**src/rtl/cs_pkg.sv**
```systemverilog
// Shared control-store constants: geometry, loader state encoding, error codes.
package cs_pkg;

    localparam int unsigned CS_ADDR_W = 6;
    localparam int unsigned CS_DATA_W = 23;
    localparam logic [7:0]  CS_HEADER = 8'hA5;

    typedef enum logic [3:0] {
        StIdle,
        StAddr,
        StCount,
        StB0,
        StB1,
        StB2,
        StCsum,
        StDone,
        StErr
    } cs_state_e;

    localparam logic [1:0] ERR_NONE  = 2'b00;
    localparam logic [1:0] ERR_COUNT = 2'b01;
    localparam logic [1:0] ERR_PAD   = 2'b10;
    localparam logic [1:0] ERR_CSUM  = 2'b11;

    // Bits of the third byte that lie above the word and must be zero.
    function automatic logic [7:0] pad_mask(input int unsigned data_w);
        logic [15:0] m;
        m = 16'h00FF << (data_w - 16);
        return m[7:0];
    endfunction

endpackage

```
**src/rtl/cs_loader_if.sv**
```systemverilog
// Byte-stream input and control-store write port of the loader.
interface cs_loader_if
    import cs_pkg::*;
#(
    parameter int unsigned ADDR_W = CS_ADDR_W,
    parameter int unsigned DATA_W = CS_DATA_W
);
    logic              in_valid;
    logic [7:0]        in_data;
    logic              in_ready;
    logic              wr_en;
    logic [ADDR_W-1:0] wr_addr;
    logic [DATA_W-1:0] wr_data;

    modport master (
        output in_valid, in_data,
        input  in_ready, wr_en, wr_addr, wr_data
    );

    modport slave (
        input  in_valid, in_data,
        output in_ready, wr_en, wr_addr, wr_data
    );
endinterface

```
**src/rtl/cs_word_assembler.sv**
```systemverilog
// Collects B0/B1 and combines them with the live B2 byte into a microinstruction word.
module cs_word_assembler
    import cs_pkg::*;
#(
    parameter int unsigned DATA_W = CS_DATA_W
) (
    input  logic              clk,
    input  logic              reset,
    input  logic              shift_en,
    input  logic [7:0]        byte_in,
    output logic [DATA_W-1:0] word,
    output logic              pad_err
);
    localparam logic [7:0] PadMask = pad_mask(DATA_W);

    logic [15:0] low_q;

    always_ff @(posedge clk or posedge reset) begin
        if (reset) begin
            low_q <= '0;
        end else if (shift_en) begin
            low_q <= {byte_in, low_q[15:8]};
        end
    end

    // Word is presented while B2 is on the bus, so the write can be registered on its handshake.
    assign word    = DATA_W'({byte_in, low_q});
    assign pad_err = |(byte_in & PadMask);
endmodule

```
**src/rtl/cs_loader.sv**
```systemverilog
// Framed byte-stream loader for the microcode control store with frame checking.
module cs_loader
    import cs_pkg::*;
#(
    parameter int unsigned ADDR_W = CS_ADDR_W,
    parameter int unsigned DATA_W = CS_DATA_W,
    parameter logic [7:0]  HEADER = CS_HEADER
) (
    input  logic              clk,
    input  logic              reset,
    cs_loader_if.slave        bus,
    input  logic              clear,
    output logic              busy,
    output logic              done,
    output logic              error,
    output logic [1:0]        err_code,
    output logic [ADDR_W:0]   words_written
);
    cs_state_e         state_q, state_d;
    logic [ADDR_W-1:0] ptr_q, ptr_d;
    logic [7:0]        rem_q, rem_d;
    logic [7:0]        csum_q, csum_d;
    logic [ADDR_W:0]   words_q, words_d;
    logic [1:0]        err_q, err_d;
    logic              wr_en_q, wr_en_d;
    logic [ADDR_W-1:0] wr_addr_q, wr_addr_d;
    logic [DATA_W-1:0] wr_data_q, wr_data_d;
    logic              accept, shift_en, pad_err;
    logic [DATA_W-1:0] word;

    cs_word_assembler #(.DATA_W(DATA_W)) u_asm (
        .clk      (clk),
        .reset    (reset),
        .shift_en (shift_en),
        .byte_in  (bus.in_data),
        .word     (word),
        .pad_err  (pad_err)
    );

    always_ff @(posedge clk or posedge reset) begin
        if (reset) begin
            state_q   <= StIdle;
            ptr_q     <= '0;
            rem_q     <= '0;
            csum_q    <= '0;
            words_q   <= '0;
            err_q     <= ERR_NONE;
            wr_en_q   <= 1'b0;
            wr_addr_q <= '0;
            wr_data_q <= '0;
        end else begin
            state_q   <= state_d;
            ptr_q     <= ptr_d;
            rem_q     <= rem_d;
            csum_q    <= csum_d;
            words_q   <= words_d;
            err_q     <= err_d;
            wr_en_q   <= wr_en_d;
            wr_addr_q <= wr_addr_d;
            wr_data_q <= wr_data_d;
        end
    end

    always_comb begin
        state_d   = state_q;
        ptr_d     = ptr_q;
        rem_d     = rem_q;
        csum_d    = csum_q;
        words_d   = words_q;
        err_d     = err_q;
        wr_en_d   = 1'b0;
        wr_addr_d = wr_addr_q;
        wr_data_d = wr_data_q;
        shift_en  = 1'b0;
        bus.in_ready = (state_q != StDone) && (state_q != StErr);
        accept    = bus.in_valid && bus.in_ready;

        unique case (state_q)
            StIdle: begin
                if (accept && bus.in_data == HEADER) begin
                    state_d = StAddr;
                    csum_d  = '0;
                    words_d = '0;
                end
            end
            StAddr: begin
                if (accept) begin
                    ptr_d   = bus.in_data[ADDR_W-1:0];
                    csum_d  = csum_q ^ bus.in_data;
                    state_d = StCount;
                end
            end
            StCount: begin
                if (accept) begin
                    csum_d = csum_q ^ bus.in_data;
                    if (bus.in_data == 8'h00) begin
                        state_d = StErr;
                        err_d   = ERR_COUNT;
                    end else begin
                        rem_d   = bus.in_data;
                        state_d = StB0;
                    end
                end
            end
            StB0, StB1: begin
                if (accept) begin
                    csum_d   = csum_q ^ bus.in_data;
                    shift_en = 1'b1;
                    state_d  = (state_q == StB0) ? StB1 : StB2;
                end
            end
            StB2: begin
                if (accept) begin
                    csum_d = csum_q ^ bus.in_data;
                    if (pad_err) begin
                        state_d = StErr;
                        err_d   = ERR_PAD;
                    end else begin
                        wr_en_d   = 1'b1;
                        wr_addr_d = ptr_q;
                        wr_data_d = word;
                        ptr_d     = ptr_q + 1'b1;
                        rem_d     = rem_q - 8'd1;
                        words_d   = words_q + 1'b1;
                        state_d   = (rem_q == 8'd1) ? StCsum : StB0;
                    end
                end
            end
            StCsum: begin
                if (accept) begin
                    if (bus.in_data == csum_q) begin
                        state_d = StDone;
                    end else begin
                        state_d = StErr;
                        err_d   = ERR_CSUM;
                    end
                end
            end
            StDone, StErr: begin
                if (clear) begin
                    state_d = StIdle;
                    err_d   = ERR_NONE;
                end
            end
            default: state_d = StIdle;
        endcase
    end

    assign bus.wr_en    = wr_en_q;
    assign bus.wr_addr  = wr_addr_q;
    assign bus.wr_data  = wr_data_q;
    assign busy = (state_q != StIdle) && (state_q != StDone) && (state_q != StErr);
    assign done          = (state_q == StDone);
    assign error         = (state_q == StErr);
    assign err_code      = err_q;
    assign words_written = words_q;
endmodule

```
**src/flat_wrapper.sv**
```systemverilog
// flat-port wrapper written by rule: the top's interface ports become plain ports
module cs_loader_flat import cs_pkg::*;
#(
    parameter int unsigned ADDR_W = CS_ADDR_W,
    parameter int unsigned DATA_W = CS_DATA_W,
    parameter logic [7:0]  HEADER = CS_HEADER
)
  (clk, reset, clear, busy, done, error, err_code, words_written, bus_in_valid, bus_in_data, bus_in_ready, bus_wr_en, bus_wr_addr, bus_wr_data);
  cs_loader_if #(.ADDR_W(ADDR_W), .DATA_W(DATA_W)) bus_i ();
  input  logic clk;
  input  logic reset;
  input  logic clear;
  output logic busy;
  output logic done;
  output logic error;
  output logic [1:0] err_code;
  output logic [ADDR_W:0] words_written;
  input wire logic [$bits(bus_i.in_valid)-1:0] bus_in_valid;
  input wire logic [$bits(bus_i.in_data)-1:0] bus_in_data;
  output wire logic [$bits(bus_i.in_ready)-1:0] bus_in_ready;
  output wire logic [$bits(bus_i.wr_en)-1:0] bus_wr_en;
  output wire logic [$bits(bus_i.wr_addr)-1:0] bus_wr_addr;
  output wire logic [$bits(bus_i.wr_data)-1:0] bus_wr_data;
  assign bus_i.in_valid = bus_in_valid;
  assign bus_i.in_data = bus_in_data;
  assign bus_in_ready = bus_i.in_ready;
  assign bus_wr_en = bus_i.wr_en;
  assign bus_wr_addr = bus_i.wr_addr;
  assign bus_wr_data = bus_i.wr_data;
  cs_loader #(.ADDR_W(ADDR_W), .DATA_W(DATA_W), .HEADER(HEADER)) u_core (.clk(clk), .reset(reset), .bus(bus_i), .clear(clear), .busy(busy), .done(done), .error(error), .err_code(err_code), .words_written(words_written));
endmodule
```
**config.mk**
```make
export PLATFORM = asap7
export DESIGN_NAME = cs_loader_flat
export DESIGN_NICKNAME = d
export VERILOG_FILES = /design/src/rtl/cs_pkg.sv /design/src/rtl/cs_loader_if.sv /design/src/rtl/cs_word_assembler.sv /design/src/rtl/cs_loader.sv /design/src/flat_wrapper.sv
export SDC_FILE = /design/constraint.sdc
export NUM_CORES = 1
export LEC_CHECK = 0
export BUFFER_PORTS_ARGS = -buffer_cell BUFx2_ASAP7_75t_R
export CORE_AREA = 1 1 16.1 16.3
export CORNER = BC
export DETAILED_ROUTE_END_ITERATION = 8
export DIE_AREA = 0 0 17.1 17.3
export PLACE_DENSITY = 0.5
export SLEW_MARGIN = 20
export SYNTH_ARGS = -nofsm -noshare
export SYNTH_HDL_FRONTEND = slang
export SYNTH_SLANG_ARGS = --single-unit
```
**constraint.sdc**
```tcl
# times in ps, capacitances in fF
create_clock -name clk -period 288 [get_ports clk]
set_input_delay 43.2 -clock clk [delete_from_list [all_inputs] [get_ports clk]]
set_output_delay 43.2 -clock clk [all_outputs]
set_load 2 [all_outputs]
```
**asap7_excerpts/config.mk**
```make
# Excerpt of asap7/config.mk
# A value set with ?= is a default, which the design's own settings replace.
export DONT_USE_CELLS          = *x1p*_ASAP7* *xp*_ASAP7*
export DONT_USE_CELLS          += SDF* ICG*
export IO_PLACER_H             ?= M4
export IO_PLACER_V             ?= M5
export MIN_ROUTING_LAYER       ?= M2
export MIN_CLK_ROUTING_LAYER   ?= M4
export MAX_ROUTING_LAYER       ?= M7
```
**asap7_excerpts/tech.lef**
```lef
# Excerpt of asap7/lef/asap7_tech_1x_201209.lef
LAYER M2
  TYPE ROUTING ;
  DIRECTION HORIZONTAL ;
  WIDTH 0.018 ;
  PITCH 0.045 0.036 ;
END M2
LAYER M3
  TYPE ROUTING ;
  DIRECTION VERTICAL ;
  PITCH 0.036 ;
  WIDTH 0.018 ;
END M3
LAYER M4
  TYPE ROUTING ;
  DIRECTION HORIZONTAL ;
  PITCH 0.048 ;
  WIDTH 0.024 ;
END M4
LAYER M5
  TYPE ROUTING ;
  DIRECTION VERTICAL ;
  PITCH 0.048 ;
  WIDTH 0.024 ;
END M5
LAYER M6
  TYPE ROUTING ;
  DIRECTION HORIZONTAL ;
  PITCH 0.064 ;
  WIDTH 0.032 ;
END M6
LAYER M7
  TYPE ROUTING ;
  DIRECTION VERTICAL ;
  PITCH 0.064 ;
  WIDTH 0.032 ;
  TYPE ROUTING ;
  DIRECTION VERTICAL ;
END M7
# Excerpt of asap7/lef/asap7sc7p5t_28_R_1x_220121a.lef
SITE asap7sc7p5t
  CLASS CORE ;
  SIZE 0.054 BY 0.270 ;
END asap7sc7p5t
```
**asap7_excerpts/setRC.tcl**
```tcl
# Excerpt of asap7/setRC.tcl
# Resistance in kohm and capacitance in fF, per um of wire. Final timing uses extracted values instead.
set_layer_rc -layer M2 -resistance 4.62311E-02 -capacitance 1.84542E-01
set_layer_rc -layer M3 -resistance 3.63251E-02 -capacitance 1.53955E-01
set_layer_rc -layer M4 -resistance 2.03083E-02 -capacitance 1.89434E-01
set_layer_rc -layer M5 -resistance 1.93005E-02 -capacitance 1.71593E-01
set_layer_rc -layer M6 -resistance 1.18619E-02 -capacitance 1.76146E-01
set_layer_rc -layer M7 -resistance 1.25311E-02 -capacitance 1.47030E-01
set_wire_rc -signal -resistance 3.23151E-02 -capacitance 1.73323E-01
set_wire_rc -clock -resistance 5.13971E-02 -capacitance 1.44549E-01
```
**asap7_excerpts/cells.lib**
```liberty
/* An excerpt, not the whole library; the values are those that the flow read. Cells: for some kinds
   of gate, the type with the most instances after synthesis of run 1. It also covers part of the
   worst setup path after synthesis of run 1. Some of that path's arcs have their delay table, in
   full. The other tables are samples, cut to their first index points. Units and nominal
   conditions, the same in each file, are given once. Everything else is left out. */
/* asap7/lib/NLDM/asap7sc7p5t_INVBUF_RVT_FF_nldm_220122.lib.gz */
library (asap7sc7p5t_INVBUF_RVT_FF_nldm_211120) {
  delay_model : table_lookup;
  capacitive_load_unit (1,ff);
  leakage_power_unit : "1pW";
  time_unit : "1ps";
  voltage_unit : "1V";
  input_threshold_pct_fall : 50;
  input_threshold_pct_rise : 50;
  nom_temperature : 0;
  nom_voltage : 0.77;
  output_threshold_pct_fall : 50;
  output_threshold_pct_rise : 50;
  slew_lower_threshold_pct_fall : 10;
  slew_lower_threshold_pct_rise : 10;
  slew_upper_threshold_pct_fall : 90;
  slew_upper_threshold_pct_rise : 90;
  operating_conditions (PVT_0P77V_0C) {
    process : 1;
    temperature : 0;
    voltage : 0.77;
  }
  cell (INVx1_ASAP7_75t_R) {
    area : 0.04374;
    leakage_power () {
      value : 32.6162;
    }
    pin (Y) {
      direction : output;
      function : "!A";
      max_capacitance : 46.08;
    }
    pin (A) {
      direction : input;
      capacitance : 0.683716;
    }
  }
}
/* asap7/lib/NLDM/asap7sc7p5t_OA_RVT_FF_nldm_211120.lib.gz */
library (asap7sc7p5t_OA_RVT_FF_nldm_211120) {
  lu_table_template (delay_template_7x7_x1) {
    variable_1 : input_net_transition;
    variable_2 : total_output_net_capacitance;
  }
  cell (OA21x2_ASAP7_75t_R) {
    area : 0.10206;
    leakage_power () {
      value : 118.393;
    }
    pin (Y) {
      direction : output;
      function : "(A1 * B) + (A2 * B)";
      max_capacitance : 92.16;
      timing () {
        related_pin : "A2";
        timing_sense : positive_unate;
        timing_type : combinational;
        cell_rise (delay_template_7x7_x1) {
          index_1 ("5, 10, 20, 40, 80, 160, 320");
          index_2 ("1.44, 2.88, 5.76, 11.52, 23.04, 46.08, 92.16");
          values ( \
            "15.2143, 17.7537, 22.1247, 30.0631, 45.4002, 75.8248, 136.576", \
            "16.5926, 19.1316, 23.4977, 31.4478, 46.7988, 77.2226, 137.975", \
            "19.3188, 21.8512, 26.2193, 34.1652, 49.5141, 79.9477, 140.704", \
            "23.0486, 25.6471, 30.0836, 38.1596, 53.4996, 83.9296, 144.691", \
            "27.9889, 30.6304, 35.08, 43.1209, 58.5988, 89.0958, 149.844", \
            "34.1235, 36.9987, 41.5767, 49.6588, 64.9275, 95.4723, 156.282", \
            "41.4966, 44.7201, 49.645, 57.9895, 73.3779, 103.632, 164.604" \
          );
        }
      }
    }
    pin (A1) {
      direction : input;
      capacitance : 0.618357;
    }
    pin (A2) {
      direction : input;
      capacitance : 0.64849;
    }
    pin (B) {
      direction : input;
      capacitance : 0.636321;
    }
  }
}
/* asap7/lib/NLDM/asap7sc7p5t_SIMPLE_RVT_FF_nldm_211120.lib.gz */
library (asap7sc7p5t_SIMPLE_RVT_FF_nldm_250407) {
  lu_table_template (delay_template_7x7) {
    variable_1 : input_net_transition;
    variable_2 : total_output_net_capacitance;
  }
  cell (AND3x1_ASAP7_75t_R) {
    area : 0.08748;
    pin (Y) {
      direction : output;
      function : "(A * B * C)";
      max_capacitance : 46.08;
      timing () {
        related_pin : "C";
        timing_sense : positive_unate;
        timing_type : combinational;
        cell_fall (delay_template_7x7) {
          index_1 ("5, 10, 20, 40, 80, 160, 320");
          index_2 ("0.72, 1.44, 2.88, 5.76, 11.52, 23.04, 46.08");
          values ( \
            "11.4215, 13.3751, 16.9057, 23.6723, 37.0274, 63.6743, 116.904", \
            "13.1027, 15.0537, 18.5917, 25.3606, 38.7264, 65.3638, 118.613", \
            "15.9746, 17.9579, 21.5274, 28.2997, 41.6746, 68.3109, 121.508", \
            "20.0091, 22.0642, 25.6933, 32.5355, 45.9396, 72.5796, 125.792", \
            "25.5281, 27.711, 31.4229, 38.2771, 51.6962, 78.3985, 131.616", \
            "33.1798, 35.5966, 39.5165, 46.4319, 59.8208, 86.5019, 139.816", \
            "44.1841, 46.9954, 51.2825, 58.402, 71.8316, 98.5371, 151.861" \
          );
        }
      }
    }
    pin (A) {
      direction : input;
      capacitance : 0.653322;
    }
    pin (B) {
      direction : input;
      capacitance : 0.612447;
    }
    pin (C) {
      direction : input;
      capacitance : 0.645417;
    }
  }
  cell (OR4x2_ASAP7_75t_R) {
    area : 0.11664;
    pin (Y) {
      direction : output;
      function : "(A) + (B) + (C) + (D)";
      max_capacitance : 92.16;
      timing () {
        related_pin : "A";
        timing_sense : positive_unate;
        timing_type : combinational;
        cell_fall (delay_template_7x7) {
          index_1 ("5, 10, 20, 40, 80, 160, 320");
          index_2 ("1.44, 2.88, 5.76, 11.52, 23.04, 46.08, 92.16");
          values ( \
            "27.9119, 31.1941, 36.4404, 45.0127, 59.8455, 87.334, 141.021", \
            "28.9466, 32.2239, 37.4677, 46.0599, 60.8753, 88.3536, 142.063", \
            "31.5545, 34.8224, 40.0703, 48.6542, 63.4762, 90.974, 144.673", \
            "37.1811, 40.4556, 45.665, 54.2559, 69.1126, 96.5948, 150.291", \
            "45.9979, 49.3401, 54.6352, 63.3856, 78.4362, 106.023, 159.702", \
            "59.3138, 62.7514, 68.1628, 76.8966, 91.9542, 119.732, 173.719", \
            "79.8434, 83.5457, 89.3752, 98.5096, 113.679, 141.357, 195.274" \
          );
        }
      }
    }
    pin (A) {
      direction : input;
      capacitance : 0.656953;
    }
    pin (B) {
      direction : input;
      capacitance : 0.61397;
    }
    pin (C) {
      direction : input;
      capacitance : 0.611683;
    }
    pin (D) {
      direction : input;
      capacitance : 0.629715;
    }
  }
}
/* asap7/lib/NLDM/asap7sc7p5t_SEQ_RVT_FF_nldm_220123.lib */
library (asap7sc7p5t_SEQ_RVT_FF_nldm_220123) {
  power_lut_template (passive_power_template_7x1) {
    variable_1 : input_transition_time;
  }
  cell (DFFASRHQNx1_ASAP7_75t_R) {
    area : 0.37908;
    leakage_power () {
      value : 190.671;
    }
    pin (QN) {
      direction : output;
      function : "IQN";
      max_capacitance : 46.08;
    }
    pin (CLK) {
      direction : input;
      capacitance : 0.503152;
      internal_power () {
        when : "(!D * !RESETN * !SETN * !QN)";
        rise_power (passive_power_template_7x1) {
          index_1 ("5, 10");
          values ( \
            "0.3345, 0.32966" \
          );
        }
      }
    }
    pin (D) {
      direction : input;
      capacitance : 0.623429;
    }
    pin (RESETN) {
      direction : input;
      capacitance : 0.802909;
    }
    pin (SETN) {
      direction : input;
      capacitance : 1.16446;
    }
    ff (IQN,IQNN) {
      clear : "!SETN";
      clocked_on : "CLK";
      next_state : "!D";
      preset : "!RESETN";
    }
  }
}
```
==> Cells and area after synthesis of run 1, for the excerpt's cell types <==
{ "synth_cell_usage": {"columns": ["cell_type", "count", "area_um2"], "rows": [
  ["DFFASRHQNx1", 81, 30.705],
  ["INVx1", 80, 3.499],
  ["OA21x2", 47, 4.797],
  ["AND3x1", 31, 2.712],
  ["OR4x2", 2, 0.233],
  ["types not in the excerpt (31)", 246, 25.355],
  ["all cells", 487, 67.301]
]} }

==> Slew, load and delay along the worst setup path after synthesis of run 1 <==
OpenSTA, ideal clock, no wires.
{ "synth_launch": {"path_kind": "register -> register", "launch_clock_arrival_ps": 0.0} }
{ "synth_path_arcs": {"columns": ["cell_type", "pins", "edges", "in_slew_ps", "fanout", "load_fF", "arc_delay_ps"], "rows": [
  ["DFFASRHQNx1", "CLK->QN", "rise->rise", 0.0, 5, 3.14, 45.6],
  ["INVx1", "A->Y", "rise->fall", 28.9, 8, 5.43, 23.1],
  ["OR4x2", "A->Y", "fall->fall", 31.5, 6, 3.67, 39.5],
  ["AND3x1", "C->Y", "fall->fall", 18.2, 8, 5.00, 26.0],
  ["NAND2x1", "A->Y", "fall->rise", 26.5, 7, 4.58, 25.5],
  ["BUFx3", "A->Y", "rise->rise", 35.1, 10, 10.01, 27.1],
  ["OA21x2", "A2->Y", "rise->rise", 23.5, 1, 0.62, 18.5]
]} }
{ "synth_capture": {"t_arrival_ps": 205.3, "t_required_ps": 273.3, "slack_ps": 68.1} }

==> metrics.txt, run 1 <==
final count of pins violating max slew 0; library cell used as clock root buffer BUFx4; netlist area before placement approximately 67 um2; Achievable Freq approximately 4000 MHz; proportion of layout cells with a drive suffix above 1 a little over a quarter; post-CTS setup buffers 0; hold_buf cts 0; portion of total power attributed to the clock network a little over an eighth; worst slew pin tran approximately 110 ps; Final Instance Count excl. Fillers around 730; combined area of the multi-input logic cells 30.4 um2; cell area reported after detailed placement 76.6 um2; Cell Pwr Density between 20000 and 30000 nW/um2; warning count from the yosys run 1; path type of the worst setup path reg2out; violation count after the first detailed-route iteration 87; area growth from synthesis to layout 16.8%; overall global routing resource usage around 6.3%; length of routed M4 wiring between 100 and 150 um; Max Buffers Root-to-Sink 2; Detailed Place HPWL between 1000 and 1500 um; ranking of synthesized cells by area DFFASRHQNx1, OA21x2, AO21x1; maximum number of pins on one net before global-route repair 31; Register Area between 30 and 40 um2; clock skew after layout roughly 3.7 ps; Slowest cell on crit path DFFASRHQNx1; share of total power in sequential cells about two fifths; number of CTS-inserted buffers 9; routed len/inst about 2.1 um; Buffers on Ports 54; routed wl M3 730 um; Total Negative Setup Slacks 0 ps; source of the worst register-to-register timing path u_core.state_q[1]; standard cell core area 228 um2; number of maximum-capacitance constraint violations 0; Die H ~17 um; vias per inst just under 7; antenna cell count 0; Skew-Pair Late Insertion Delay 51 ps; total clock sinks between 80 and 90; row count 56; Crit. Startpoint u_core.state_q[1]; unrepaired setup endpoints after global routing no; power after layout roughly 2.2 mW; result of the run completed; peak supply drop 5290 uV; DR pass1 iterations 4; number of global-route vias before repair 4513; H-tree levels 3; Final Core Density between 30% and 40%; Final Cell Area 78.6 um2; average cell area after synthesis 0.138 um2; final hold violation count 0; post-synthesis cell count 487; Switching Share just under 40%; maximum fanout along the worst path 10; minimum setup slack after placement approximately 50 ps; internal cell power between 1 and 1.5 mW; sequential fraction of the synthesis area 45.6%; shortest period the worst path allows around 240 ps; Reg clk slew, reported paths 21 ps; max_slew headroom between 60 and 70%; FF+latch count, synth slightly above 80; Setup Viol. Count Final 0; post-detailed-route DRC marker count 0; Worst setup SP type flop; Hold Slack 8.80 ps; post-synthesis cell type with the largest combined area DFFASRHQNx1; arrival time worst endpoint slightly above 200 ps; wire length of the first global-routing pass between 2000 and 2500 um; number of placed I/O pins between 50 and 60; share of the clock period used by the worst path after layout between 80% and 90%; Overflow after GRT 0; Worst Setup End Kind output pin; initial standard-cell utilization of the core between 20 and 30%; proportion of netlist area held by the largest area contributor a little under half; net total in the final layout ~630; required time of the worst setup path roughly 240 ps; Net Sw Power roughly 850 uW; quantity of gates resized following cts 0; Leak Pwr around 36 nW; Fillers about 1100; placer congestion estimate about 0.54; number of cells in the design after placement 715; list of cells traversed by the critical path NAND3x1, OR2x2, INVx1, BUFx2; number of distinct library cells after synthesis 36; min-delay worst type in2async; CTS tree built; Die X 17.1 um; vias 4946; number of nets with antenna violations after detailed routing 0; PnR worst setup slack 43.0 ps; part of the power in combinational logic 47.3%; total wire length after detailed routing approximately 1500 um; area of the die 296 um2; max incr delay on CP around 67 ps; M2 routed wirelength after detailed routing between 600 and 700 um
-- critical path, delay by kind of cell, from the launching register on --
| kind | cells | cell delay [ps] |
|---|---|---|
| flops | 1 | 67 |
| buf+inv | 2 | 35 |
| simple gates | 2 | 47 |
-- registers in the layout, indices dropped and copies added, names as in the netlist --
| signal | flops |
|---|---|
| u_core.bus.wr_addr | 6 |
| u_core.words_written | 7 |
| u_core.csum_q | 8 |
| u_core.bus.wr_en | 1 |
| u_core.bus.wr_data | 23 |
| u_core.err_code | 2 |
| u_core.ptr_q | 6 |
| u_core.u_asm.low_q | 16 |
| u_core.state_q | 4 |
| u_core.rem_q | 8 |
-- per-layer routing --
| metal | share of wire [%] | up-vias | GRT usage (%) |
|---|---|---|---|
| M7 | 0 | - | 0 |
| M6 | 0 | 0 | 0 |
| M5 | 3.1 | 0 | 1.83 |
| M4 | 6.9 | 44 | 1.90 |
| M3 | 48 | 235 | 12.3 |
| M2 | 42 | 2820 | 14.9 |
| M1 | - | 1847 | - |
-- cell usage in the layout, fill, tap and decap left out, drive strengths merged, types with 3 or more instances in the layout --
cell type and count:
INV 87, DFFASRHQN 81, TIEHI 81, BUF 77
OA21 47, AO21 46, AND3 31, NAND2 25
AOI21 15, NOR2 14, OR3 13, AO22 13
AND4 12, AND2 9, OR4 9, OA211 7
OAI22 7, OAI21 6, OR5 6, XNOR2 6
OR2 4, AO32 4, NOR3 3, AOI211 3
-- cell usage after synthesis, drive strengths merged --
cell / instances
AND5: 2
OR4: 9
OAI21: 6
INV: 82
OA222: 1
BUF: 31
AND4: 12
NOR3: 3
AO211: 2
AO221: 2
XNOR2: 6
AO21: 46
DFFASRHQN: 81
OR5: 6
AOI211: 3
OR3: 13
NAND3: 1
AOI22: 2
OA21: 47
AND2: 9
OA211: 7
OAI22: 7
OA33: 1
AOI21: 15
TIEHI: 1
NAND2: 25
AO32: 4
OA22: 1
AND3: 31
AO22: 13
NOR2: 14
OR2: 4
-- cell type report --
| cell class | count | area share (%) |
|---|---|---|
| sequential | 81 | 39.1 |
| multi-input combinational | 292 | 38.7 |
| timing repair buffer | 67 | 6.46 |
| inverter | 82 | 4.62 |
| tie | 81 | 4.51 |
| tap | 112 | 4.16 |
| clock buffer | 10 | 1.47 |
| clock inverter | 6 | 1.02 |
-- final timing paths --
kind	end	slack, ps	depth (start not counted)
max	error	43	4
min	u_core.bus.wr_data[5]	9	2
max reg2reg	u_core.words_written[4]	46	6
min reg2reg	u_core.err_code[0]	38	1
max in group asynchronous	u_core.bus.wr_data[10]	198	3
min in group clk	u_core.u_asm.low_q[14]	15	2
-- power by group through the flow --
stage / clock (mW) / sequential, mW / combinational [mW]
after floorplan: 0 / 0.832 / 0.851
after global placement: 0 / 0.861 / 1.02
after detailed placement: 0 / 0.862 / 1.02
after CTS: 0.293 / 0.849 / 1.02
after global routing: 0.306 / 0.863 / 1.07
final: 0.286 / 0.849 / 1.02
-- kinds of logic (layout without fill, tap and decap cells) --
logic type / Yosys count / count (layout) / synth area share, %
AND/OR/NAND/NOR: 129 / 129 / 18.0
buffers and inverters: 113 / 165 / 9.10
AO/OA/AOI/OAI: 157 / 157 / 25.7
other: 1 / 81 / 0.0650
XOR/XNOR: 6 / 6 / 1.43
flip-flops: 81 / 81 / 45.6
Power figures use the tool's default switching activity.
==> run 2, diff against run 1 <==
--- a/config.mk
+++ b/config.mk
@@ -6,12 +6,14 @@
 export NUM_CORES = 1
 export LEC_CHECK = 0
 export BUFFER_PORTS_ARGS = -buffer_cell BUFx2_ASAP7_75t_R
-export CORE_AREA = 1 1 16.1 16.3
+export CORE_AREA = 1 1 16 16.2
 export CORNER = BC
 export DETAILED_ROUTE_END_ITERATION = 8
-export DIE_AREA = 0 0 17.1 17.3
+export DIE_AREA = 0 0 17 17.2
 export PLACE_DENSITY = 0.5
 export SLEW_MARGIN = 20
 export SYNTH_ARGS = -nofsm -noshare
 export SYNTH_HDL_FRONTEND = slang
+export SYNTH_HIERARCHICAL = 1
+export SYNTH_MINIMUM_KEEP_SIZE = 0
 export SYNTH_SLANG_ARGS = --single-unit
==> run 2 against run 1 <==
Against the previous run:
- fmax shrank 6.9%
- count of clock-buffer cells in the layout up 1
- sequential power grew 6.0%
- critical endpoint is now bus_in_ready
- critical path type unchanged
==> metrics.txt, run 2 <==
result of the run completed (unchanged); Overflow after GRT 0 (unchanged); max_slew headroom 64.2% (was 67.1%); peak supply drop 5360 uV (was 5290 uV); number of CTS-inserted buffers 9 (unchanged); min-delay worst type in2async (unchanged); list of cells traversed by the critical path INVx1, AND4x1, NOR2x1, BUFx2 (was NAND3x1, OR2x2, INVx1, BUFx2); number of nets with antenna violations after detailed routing 0 (unchanged); total clock sinks 81 (unchanged); violation count after the first detailed-route iteration 94 (was 87); post-synthesis cell type with the largest combined area DFFASRHQNx1 (unchanged); unrepaired setup endpoints after global routing no (unchanged); power after layout 2.25 mW (was 2.15 mW); area growth from synthesis to layout 16.0% (was 16.8%); Max Buffers Root-to-Sink 2 (unchanged); Setup Viol. Count Final 0 (unchanged); total wire length after detailed routing 1410 um (was 1520 um); Worst setup SP type flop (unchanged); CP bufs+invs 2 (unchanged); number of placed I/O pins 55 (unchanged); row count 56 (unchanged); Die X 17 um (was 17.1 um); Achievable Freq 3800 MHz (was 4080 MHz); arrival time worst endpoint 220 ps (was 202 ps); proportion of layout cells with a drive suffix above 1 32.8% (was 26.8%); Commonest cells post-synth INVx1, DFFASRHQNx1, OA21x2 (was DFFASRHQNx1, INVx1, OA21x2); Final Core Density 34.1% (was 34.5%); Buffers on Ports 54 (unchanged); portion of total power attributed to the clock network 12.4% (was 13.3%); Skew-Pair Late Insertion Delay 50 ps (was 51 ps); antenna cell count 0 (unchanged); fraction of registers with async set/reset 100% (unchanged); Switching Share 38.6% (was 39.3%); area of the die 292 um2 (was 296 um2); number of flip-flops in the largest register 23 (unchanged); routed len/inst 1.94 um (was 2.08 um); internal cell power 1.38 mW (was 1.31 mW); post-CTS setup buffers 0 (unchanged); proportion of netlist area held by the largest area contributor 46.3% (was 45.6%); final count of pins violating max slew 0 (unchanged); post-synthesis cell count 487 (unchanged); maximum fanout along the worst path 11 (was 10); path type of the worst setup path reg2out (unchanged); worst slew pin tran 115 ps (was 105 ps); number of global-route vias before repair 4354 (was 4513); most common cell in the synthesized netlist INVx1 (was DFFASRHQNx1); shortest period the worst path allows 263 ps (was 245 ps); required time of the worst setup path 245 ps (about the same); FF+latch count, synth 81 (unchanged); hold_buf cts 0 (unchanged); number of maximum-capacitance constraint violations 0 (unchanged); Cell Pwr Density 29300 nW/um2 (was 27400 nW/um2); largest delay contributor family on the critical path flip-flops (unchanged); overall global routing resource usage 5.98% (was 6.30%); vias 4657 (was 4946); maximum number of pins on one net before global-route repair 39 (was 31); share of total power in sequential cells 39.9% (was 39.4%); placer congestion estimate 0.541 (was 0.544); H-tree levels 3 (unchanged); max incr delay on CP 68 ps (was 67 ps); part of the power in combinational logic 47.7% (was 47.3%); Slowest cell on crit path DFFASRHQNx1 (unchanged); post-detailed-route DRC marker count 0 (unchanged); Die H 17.2 um (was 17.3 um); warning count from the yosys run 34 (was 1); number of distinct library cells after synthesis 32 (was 36); Leak Pwr 37.3 nW (was 36.5 nW); initial standard-cell utilization of the core 29.3% (was 29.5%); Net Sw Power 870 uW (was 847 uW); Detailed Place HPWL 1000 um (was 1080 um); Hold Slack 13.5 ps (was 8.80 ps); share of the clock period used by the worst path after layout 91.4% (was 85.1%); library cell used as clock root buffer BUFx4 (unchanged); Total Negative Setup Slacks 0 ps (unchanged); net total in the final layout 622 (was 626); Worst Setup End Kind output pin (unchanged); vias per inst 6.41 (was 6.77); most frequent standard cell in the layout excluding fill and tap cells INVx1; clock skew after layout 3.17 ps (was 3.71 ps); final hold violation count 0 (unchanged); most frequent cells in the layout INVx1, DFFASRHQNx1, TIEHIx1 (was DFFASRHQNx1, TIEHIx1, INVx1); CTS tree built (unchanged); average cell area after synthesis 0.136 um2 (was 0.138 um2); quantity of gates resized following cts 0 (unchanged); sequential fraction of the synthesis area 46.3% (was 45.6%); most used flip-flop cell after synthesis DFFASRHQNx1 (unchanged); Reg clk slew, reported paths 20 ps (was 21 ps); netlist area before placement 66.4 um2 (was 67.3 um2); wire length of the first global-routing pass 2220 um (was 2380 um); DR pass1 iterations 4 (unchanged); ranking of synthesized cells by area DFFASRHQNx1, OA21x2, INVx1 (was DFFASRHQNx1, OA21x2, AO21x1); standard cell core area 226 um2 (was 228 um2)
-- run 2: cell types whose count changed after synthesis, sizes merged, moves of 6 or more --
cell / previous run / this run
AND3: 31 / 12
OAI22: 7 / 13
OR2: 4 / 32
OA21: 47 / 65
XNOR2: 6 / 0
XOR2: 0 / 6
AO21: 46 / 33
AO22: 13 / 5
NAND2: 25 / 40
-- run 2: final timing paths --
path / start / endpoint / slack, ps / cells past startpoint
max: u_core/state_q[3] / bus_in_ready / 25 / 4
max reg2reg: u_core/state_q[2] / u_core/rem_q[0] / 32 / 6
min: reset / u_core/bus.wr_data[2] / 14 / 2
min in group clk: bus_in_data[0] / u_core/csum_q[0] / 22 / 3
min reg2reg: u_core/words_written[5] / u_core/words_written[5] / 41 / 1
max in group asynchronous: reset / u_core/ptr_q[5] / 207 / 3
-- run 2: cell type report --
cell class | count | area [um2]
flip-flops and latches | 81 | 30.7
fillers | 1091 | 149
repair buffers | 68 | 5.34
tie cells | 81 | 3.54
well taps | 112 | 3.27
inverters | 83 | 3.65
clock buffers | 11 | 1.22
clock inverters | 5 | 0.452
multi-input cells | 286 | 28.8
-- run 2: through the flow --
step / area [um2] / setup slack (ps) / cells
2_1_floorplan: 69.8 / 44.2 / 566
3_3_place_gp: 75.3 / 34.7 / 711
3_5_place_dp: 75.3 / 33.3 / 711
4_1_cts: 77.0 / 25.0 / 727
5_1_grt: 77.0 / 16.5 / 727
6_report: 77.0 / 24.8 / 727
-- run 2: worst reg2reg max path, stage delays in order (launching register included) --
cell and delay, ps:
DFFASRHQNx1 73, NOR2x1 22, AND3x1 29, OR3x1 38
AOI21x1 40, OA211x2 29, AO21x1 12
-- run 2: kinds of logic after synthesis --
kind of cell	Yosys count	synth area share, %
and+or+nand+nor	135	18.4
other	2	0.132
DFF	81	46.3
AOI/OAI and AO/OA	145	23.6
buffers and inverters	118	10.1
xor gates and xnor gates	6	1.45
-- run 2: power groups by stage --
stage	clock network, mW	logic, mW	registers [mW]
floorplan	0	0.914	0.884
global placement	0	1.07	0.910
detailed placement	0	1.08	0.912
CTS	0.285	1.08	0.899
global route	0.299	1.13	0.912
finish	0.279	1.07	0.900
-- run 2: metal layers --
metal	track usage, %	wire length, um
M3	11.8	702
M4	1.71	96
M7	0	0
M2	13.9	574
M5	1.91	38
M6	0	0
==> run 3, diff against run 2 <==
--- a/config.mk
+++ b/config.mk
@@ -5,11 +5,13 @@
 export SDC_FILE = /design/constraint.sdc
 export NUM_CORES = 1
 export LEC_CHECK = 0
+export ABC_AREA = 1
 export BUFFER_PORTS_ARGS = -buffer_cell BUFx2_ASAP7_75t_R
-export CORE_AREA = 1 1 16 16.2
+export CORE_AREA = 1 1 16.9 17.1
 export CORNER = BC
+export CTS_BUF_LIST = BUFx4_ASAP7_75t_R
 export DETAILED_ROUTE_END_ITERATION = 8
-export DIE_AREA = 0 0 17 17.2
+export DIE_AREA = 0 0 17.9 18.1
 export PLACE_DENSITY = 0.5
 export SLEW_MARGIN = 20
 export SYNTH_ARGS = -nofsm -noshare
==> constraint.sdc (replaced) <==
# times in ps, capacitances in fF
create_clock -name clk -period 330 [get_ports clk]
set_input_delay 49.5 -clock clk [delete_from_list [all_inputs] [get_ports clk]]
set_output_delay 49.5 -clock clk [all_outputs]
set_load 2 [all_outputs]
==> run 3 against run 2 <==
Against the previous run:
- combinational power increased by 13%
- global-route usage decreased by 0.26 points
- synthesized cell count is 16% higher
- critical path type unchanged
- critical endpoint is now busy
- largest cell class is now multi-input combinational cells
- highest routed layer unchanged
==> metrics.txt, run 3 <==
CTS tree built (unchanged); Commonest cells post-synth INVx1, DFFASRHQNx1, NAND2x1 (was INVx1, DFFASRHQNx1, OA21x2); post-synthesis cell type with the largest combined area DFFASRHQNx1 (unchanged); share of the clock period used by the worst path after layout 91.0%; arrival time worst endpoint 251 ps (was 220 ps); library cell used as clock root buffer BUFx4 (unchanged); average cell area after synthesis 0.132 um2 (was 0.136 um2); Max Buffers Root-to-Sink 2 (unchanged); violation count after the first detailed-route iteration 100 (was 94); number of maximum-capacitance constraint violations 0 (unchanged); endpoint of the worst-slack reg-to-reg timing path u_core/rem_q[3] (was u_core/rem_q[0]); ranking of synthesized cells by area DFFASRHQNx1, NAND2x1, NOR2x1 (was DFFASRHQNx1, OA21x2, INVx1); Crit. Startpoint u_core/state_q[0] (was u_core/state_q[3]); Fillers 1266 (was 1091); overall global routing resource usage 5.72% (was 5.98%); wire length of the first global-routing pass 2390 um (was 2220 um); Die X 17.9 um (was 17 um); post-CTS setup buffers 0 (unchanged); length of routed M4 wiring 65 um (was 96 um); Cell Pwr Density 24900 nW/um2 (was 29300 nW/um2); vias 4851 (was 4657); Detailed Place HPWL 1120 um (was 1000 um); vias per inst 5.98 (was 6.41); routed wl M3 718 um (was 702 um); number of distinct library cells after synthesis 27 (was 32); antenna cell count 0 (unchanged); post-detailed-route DRC marker count 0 (unchanged); number of global-route vias before repair 4693 (was 4354); part of the power in combinational logic 57.2% (was 47.7%); largest delay contributor family on the critical path simple AND/OR/NAND/NOR gates (was flip-flops); Net Sw Power 980 uW (was 870 uW); min-delay worst type in2reg (was in2async); Reg clk slew, reported paths 20 ps (about the same); Buffers on Ports 54 (unchanged); Worst setup SP type flop (unchanged); maximum fanout along the worst path 13 (was 11); Skew-Pair Late Insertion Delay 49 ps (was 50 ps); maximum number of pins on one net before global-route repair 38 (was 39); most common cell in the synthesized netlist INVx1 (unchanged); Switching Share 46.3% (was 38.6%); capturing instance or port of the critical path busy (was bus_in_ready); post-synthesis cell count 563 (was 487); Leak Pwr 41.6 nW (was 37.3 nW); netlist area before placement 74.2 um2 (was 66.4 um2); max_slew headroom 59.2% (was 64.2%); number of flip-flops in the largest register 23 (unchanged); worst slew pin tran 130 ps (was 115 ps); total clock sinks 81 (unchanged); Overflow after GRT 0 (unchanged); shortest period the worst path allows 300 ps; Final Cell Area 84.8 um2 (was 77.0 um2); number of nets with antenna violations after detailed routing 0 (unchanged); number of CTS-inserted buffers 9 (unchanged); FF+latch count, synth 81 (unchanged); Die H 18.1 um (was 17.2 um); initial standard-cell utilization of the core 29.4% (was 29.3%); most frequent standard cell in the layout excluding fill and tap cells INVx1 (unchanged); row count 59 (was 56); proportion of layout cells with a drive suffix above 1 22.4% (was 32.8%); hold_buf cts 0 (unchanged); path type of the worst setup path reg2out (unchanged); Worst Setup End Kind output pin (unchanged); CP bufs+invs 2 (unchanged); Slowest cell on crit path DFFASRHQNx1 (unchanged); Achievable Freq 3330 MHz; source of the worst register-to-register timing path u_core/state_q[3] (was u_core/state_q[2]); R2R setup slack 49 ps (was 32 ps); quantity of gates resized following cts 0 (unchanged); Setup Viol. Count Final 0 (unchanged); proportion of netlist area held by the largest area contributor 41.4% (was 46.3%); number of placed I/O pins 55 (unchanged); routed len/inst 1.79 um (was 1.94 um); cell area reported after detailed placement 83.3 um2 (was 75.3 um2); most frequent cells in the layout INVx1, DFFASRHQNx1, TIEHIx1 (unchanged); number of cells on the worst reg-to-reg path 7 (was 6); max incr delay on CP 61 ps (was 68 ps); required time of the worst setup path 281 ps (was 245 ps); net total in the final layout 700 (was 622); depth of the critical timing path with buffers and inverters included 5 (was 4); DR pass1 iterations 4 (unchanged); result of the run completed (unchanged); share of total power in sequential cells 32.2% (was 39.9%); list of cells traversed by the critical path NAND2x1, NOR2x1, INVx1, AND3x1, BUFx2 (was INVx1, AND4x1, NOR2x1, BUFx2); M2 routed wirelength after detailed routing 625 um (was 574 um); H-tree levels 3 (unchanged); area of the die 324 um2 (was 292 um2); internal cell power 1.14 mW (was 1.38 mW); unrepaired setup endpoints after global routing no (unchanged); portion of total power attributed to the clock network 10.6% (was 12.4%); warning count from the yosys run 34 (unchanged); peak supply drop 5080 uV (was 5360 uV); fraction of registers with async set/reset 100% (unchanged); Total Negative Setup Slacks 0 ps (unchanged); placer congestion estimate 0.524 (was 0.541); final count of pins violating max slew 0 (unchanged); power after layout 2.12 mW (was 2.25 mW); total wire length after detailed routing 1450 um (was 1410 um); sequential fraction of the synthesis area 41.4% (was 46.3%); area growth from synthesis to layout 14.4% (was 16.0%); clock skew after layout 3.55 ps (was 3.17 ps); most used flip-flop cell after synthesis DFFASRHQNx1 (unchanged); standard cell core area 252 um2 (was 226 um2); final hold violation count 0 (unchanged)
==> run 3: changes by cell type in the layout (fill, tap and decap cells not counted), sizes merged, moves of 15 or more <==
| cell | previous run | this run |
|---|---|---|
| AND2 | 7 | 28 |
| AND3 | 12 | 28 |
| AO21 | 33 | 48 |
| NAND2 | 40 | 77 |
| NOR2 | 14 | 74 |
| OA21 | 65 | 9 |
| OAI21 | 6 | 37 |
| OR2 | 32 | 0 |
==> run 3: per-layer routing <==
metal	share of wire [%]	track usage, %
M7	0	0
M6	0	0
M5	2.8	1.79
M4	4.5	1.26
M3	50	11.6
M2	43	13.3
==> run 3: final cells by class <==
class | count | area, um2 | share of cell area [%]
clock inverter | 5 | 0.394 | 0.464
inverter | 92 | 4.14 | 4.88
multi-input combinational | 361 | 36.7 | 43.3
timing repair buffer | 62 | 4.75 | 5.60
tap | 118 | 3.44 | 4.06
tie | 81 | 3.54 | 4.18
clock buffer | 11 | 1.12 | 1.32
sequential | 81 | 30.7 | 36.2
==> run 3: worst min-delay path by stage <==
stage          cells past startpoint  slack, ps                    from                endpoint
2_1_floorplan                      1         37  u_core/u_asm/low_q[15]  u_core/u_asm/low_q[15]
3_3_place_gp                       1         39  u_core/u_asm/low_q[11]  u_core/u_asm/low_q[11]
3_5_place_dp                       1         39   u_core/u_asm/low_q[9]   u_core/u_asm/low_q[9]
4_1_cts                            3         20          bus_in_data[3]  u_core/u_asm/low_q[11]
5_1_grt                            3         21          bus_in_data[7]  u_core/u_asm/low_q[15]
6_report                           3         22          bus_in_data[3]  u_core/u_asm/low_q[11]
==> run 3: power groups by stage <==
stage               logic [mW]  registers (mW)  clock network [mW]
floorplan                 1.08           0.677                   0
global placement          1.21           0.692                   0
detailed placement        1.22           0.693                   0
CTS                       1.22           0.683               0.231
global route              1.28           0.692               0.241
finish                    1.21           0.681               0.225
==> run 3: through the flow <==
stage                     hold WS (ps)  cells  util (%)  setup WS (ps)
final                             22.2    811      33.7           29.7
after global routing              21.4    811      33.7           15.5
after CTS                         19.8    811      33.7           26.0
after detailed placement          38.8    795      33.1           54.1
after global placement            38.7    795      33.1           56.3
after floorplan                   37.3    642         -           86.4
==> run 3: worst reg2reg max path, stage delays in order, from the launching register on <==
cell and delay, ps:
DFFASRHQNx1 60, INVx2 18, NOR2x1 20, NAND2x1 19
NAND3x1 30, NOR2x1 30, NAND2x1 57, OA21x2 33
==> run 3: logic make-up (layout without fill, tap and decap cells) <==
family,after synthesis,after routing,synth area share (%)
DFF,81,81,41.4
other,2,81,0.118
xor gates and xnor gates,20,20,4.32
AOI/OAI and AO/OA,120,120,17.0
and+or+nand+nor,221,221,28.2
buffers and inverters,119,170,8.96
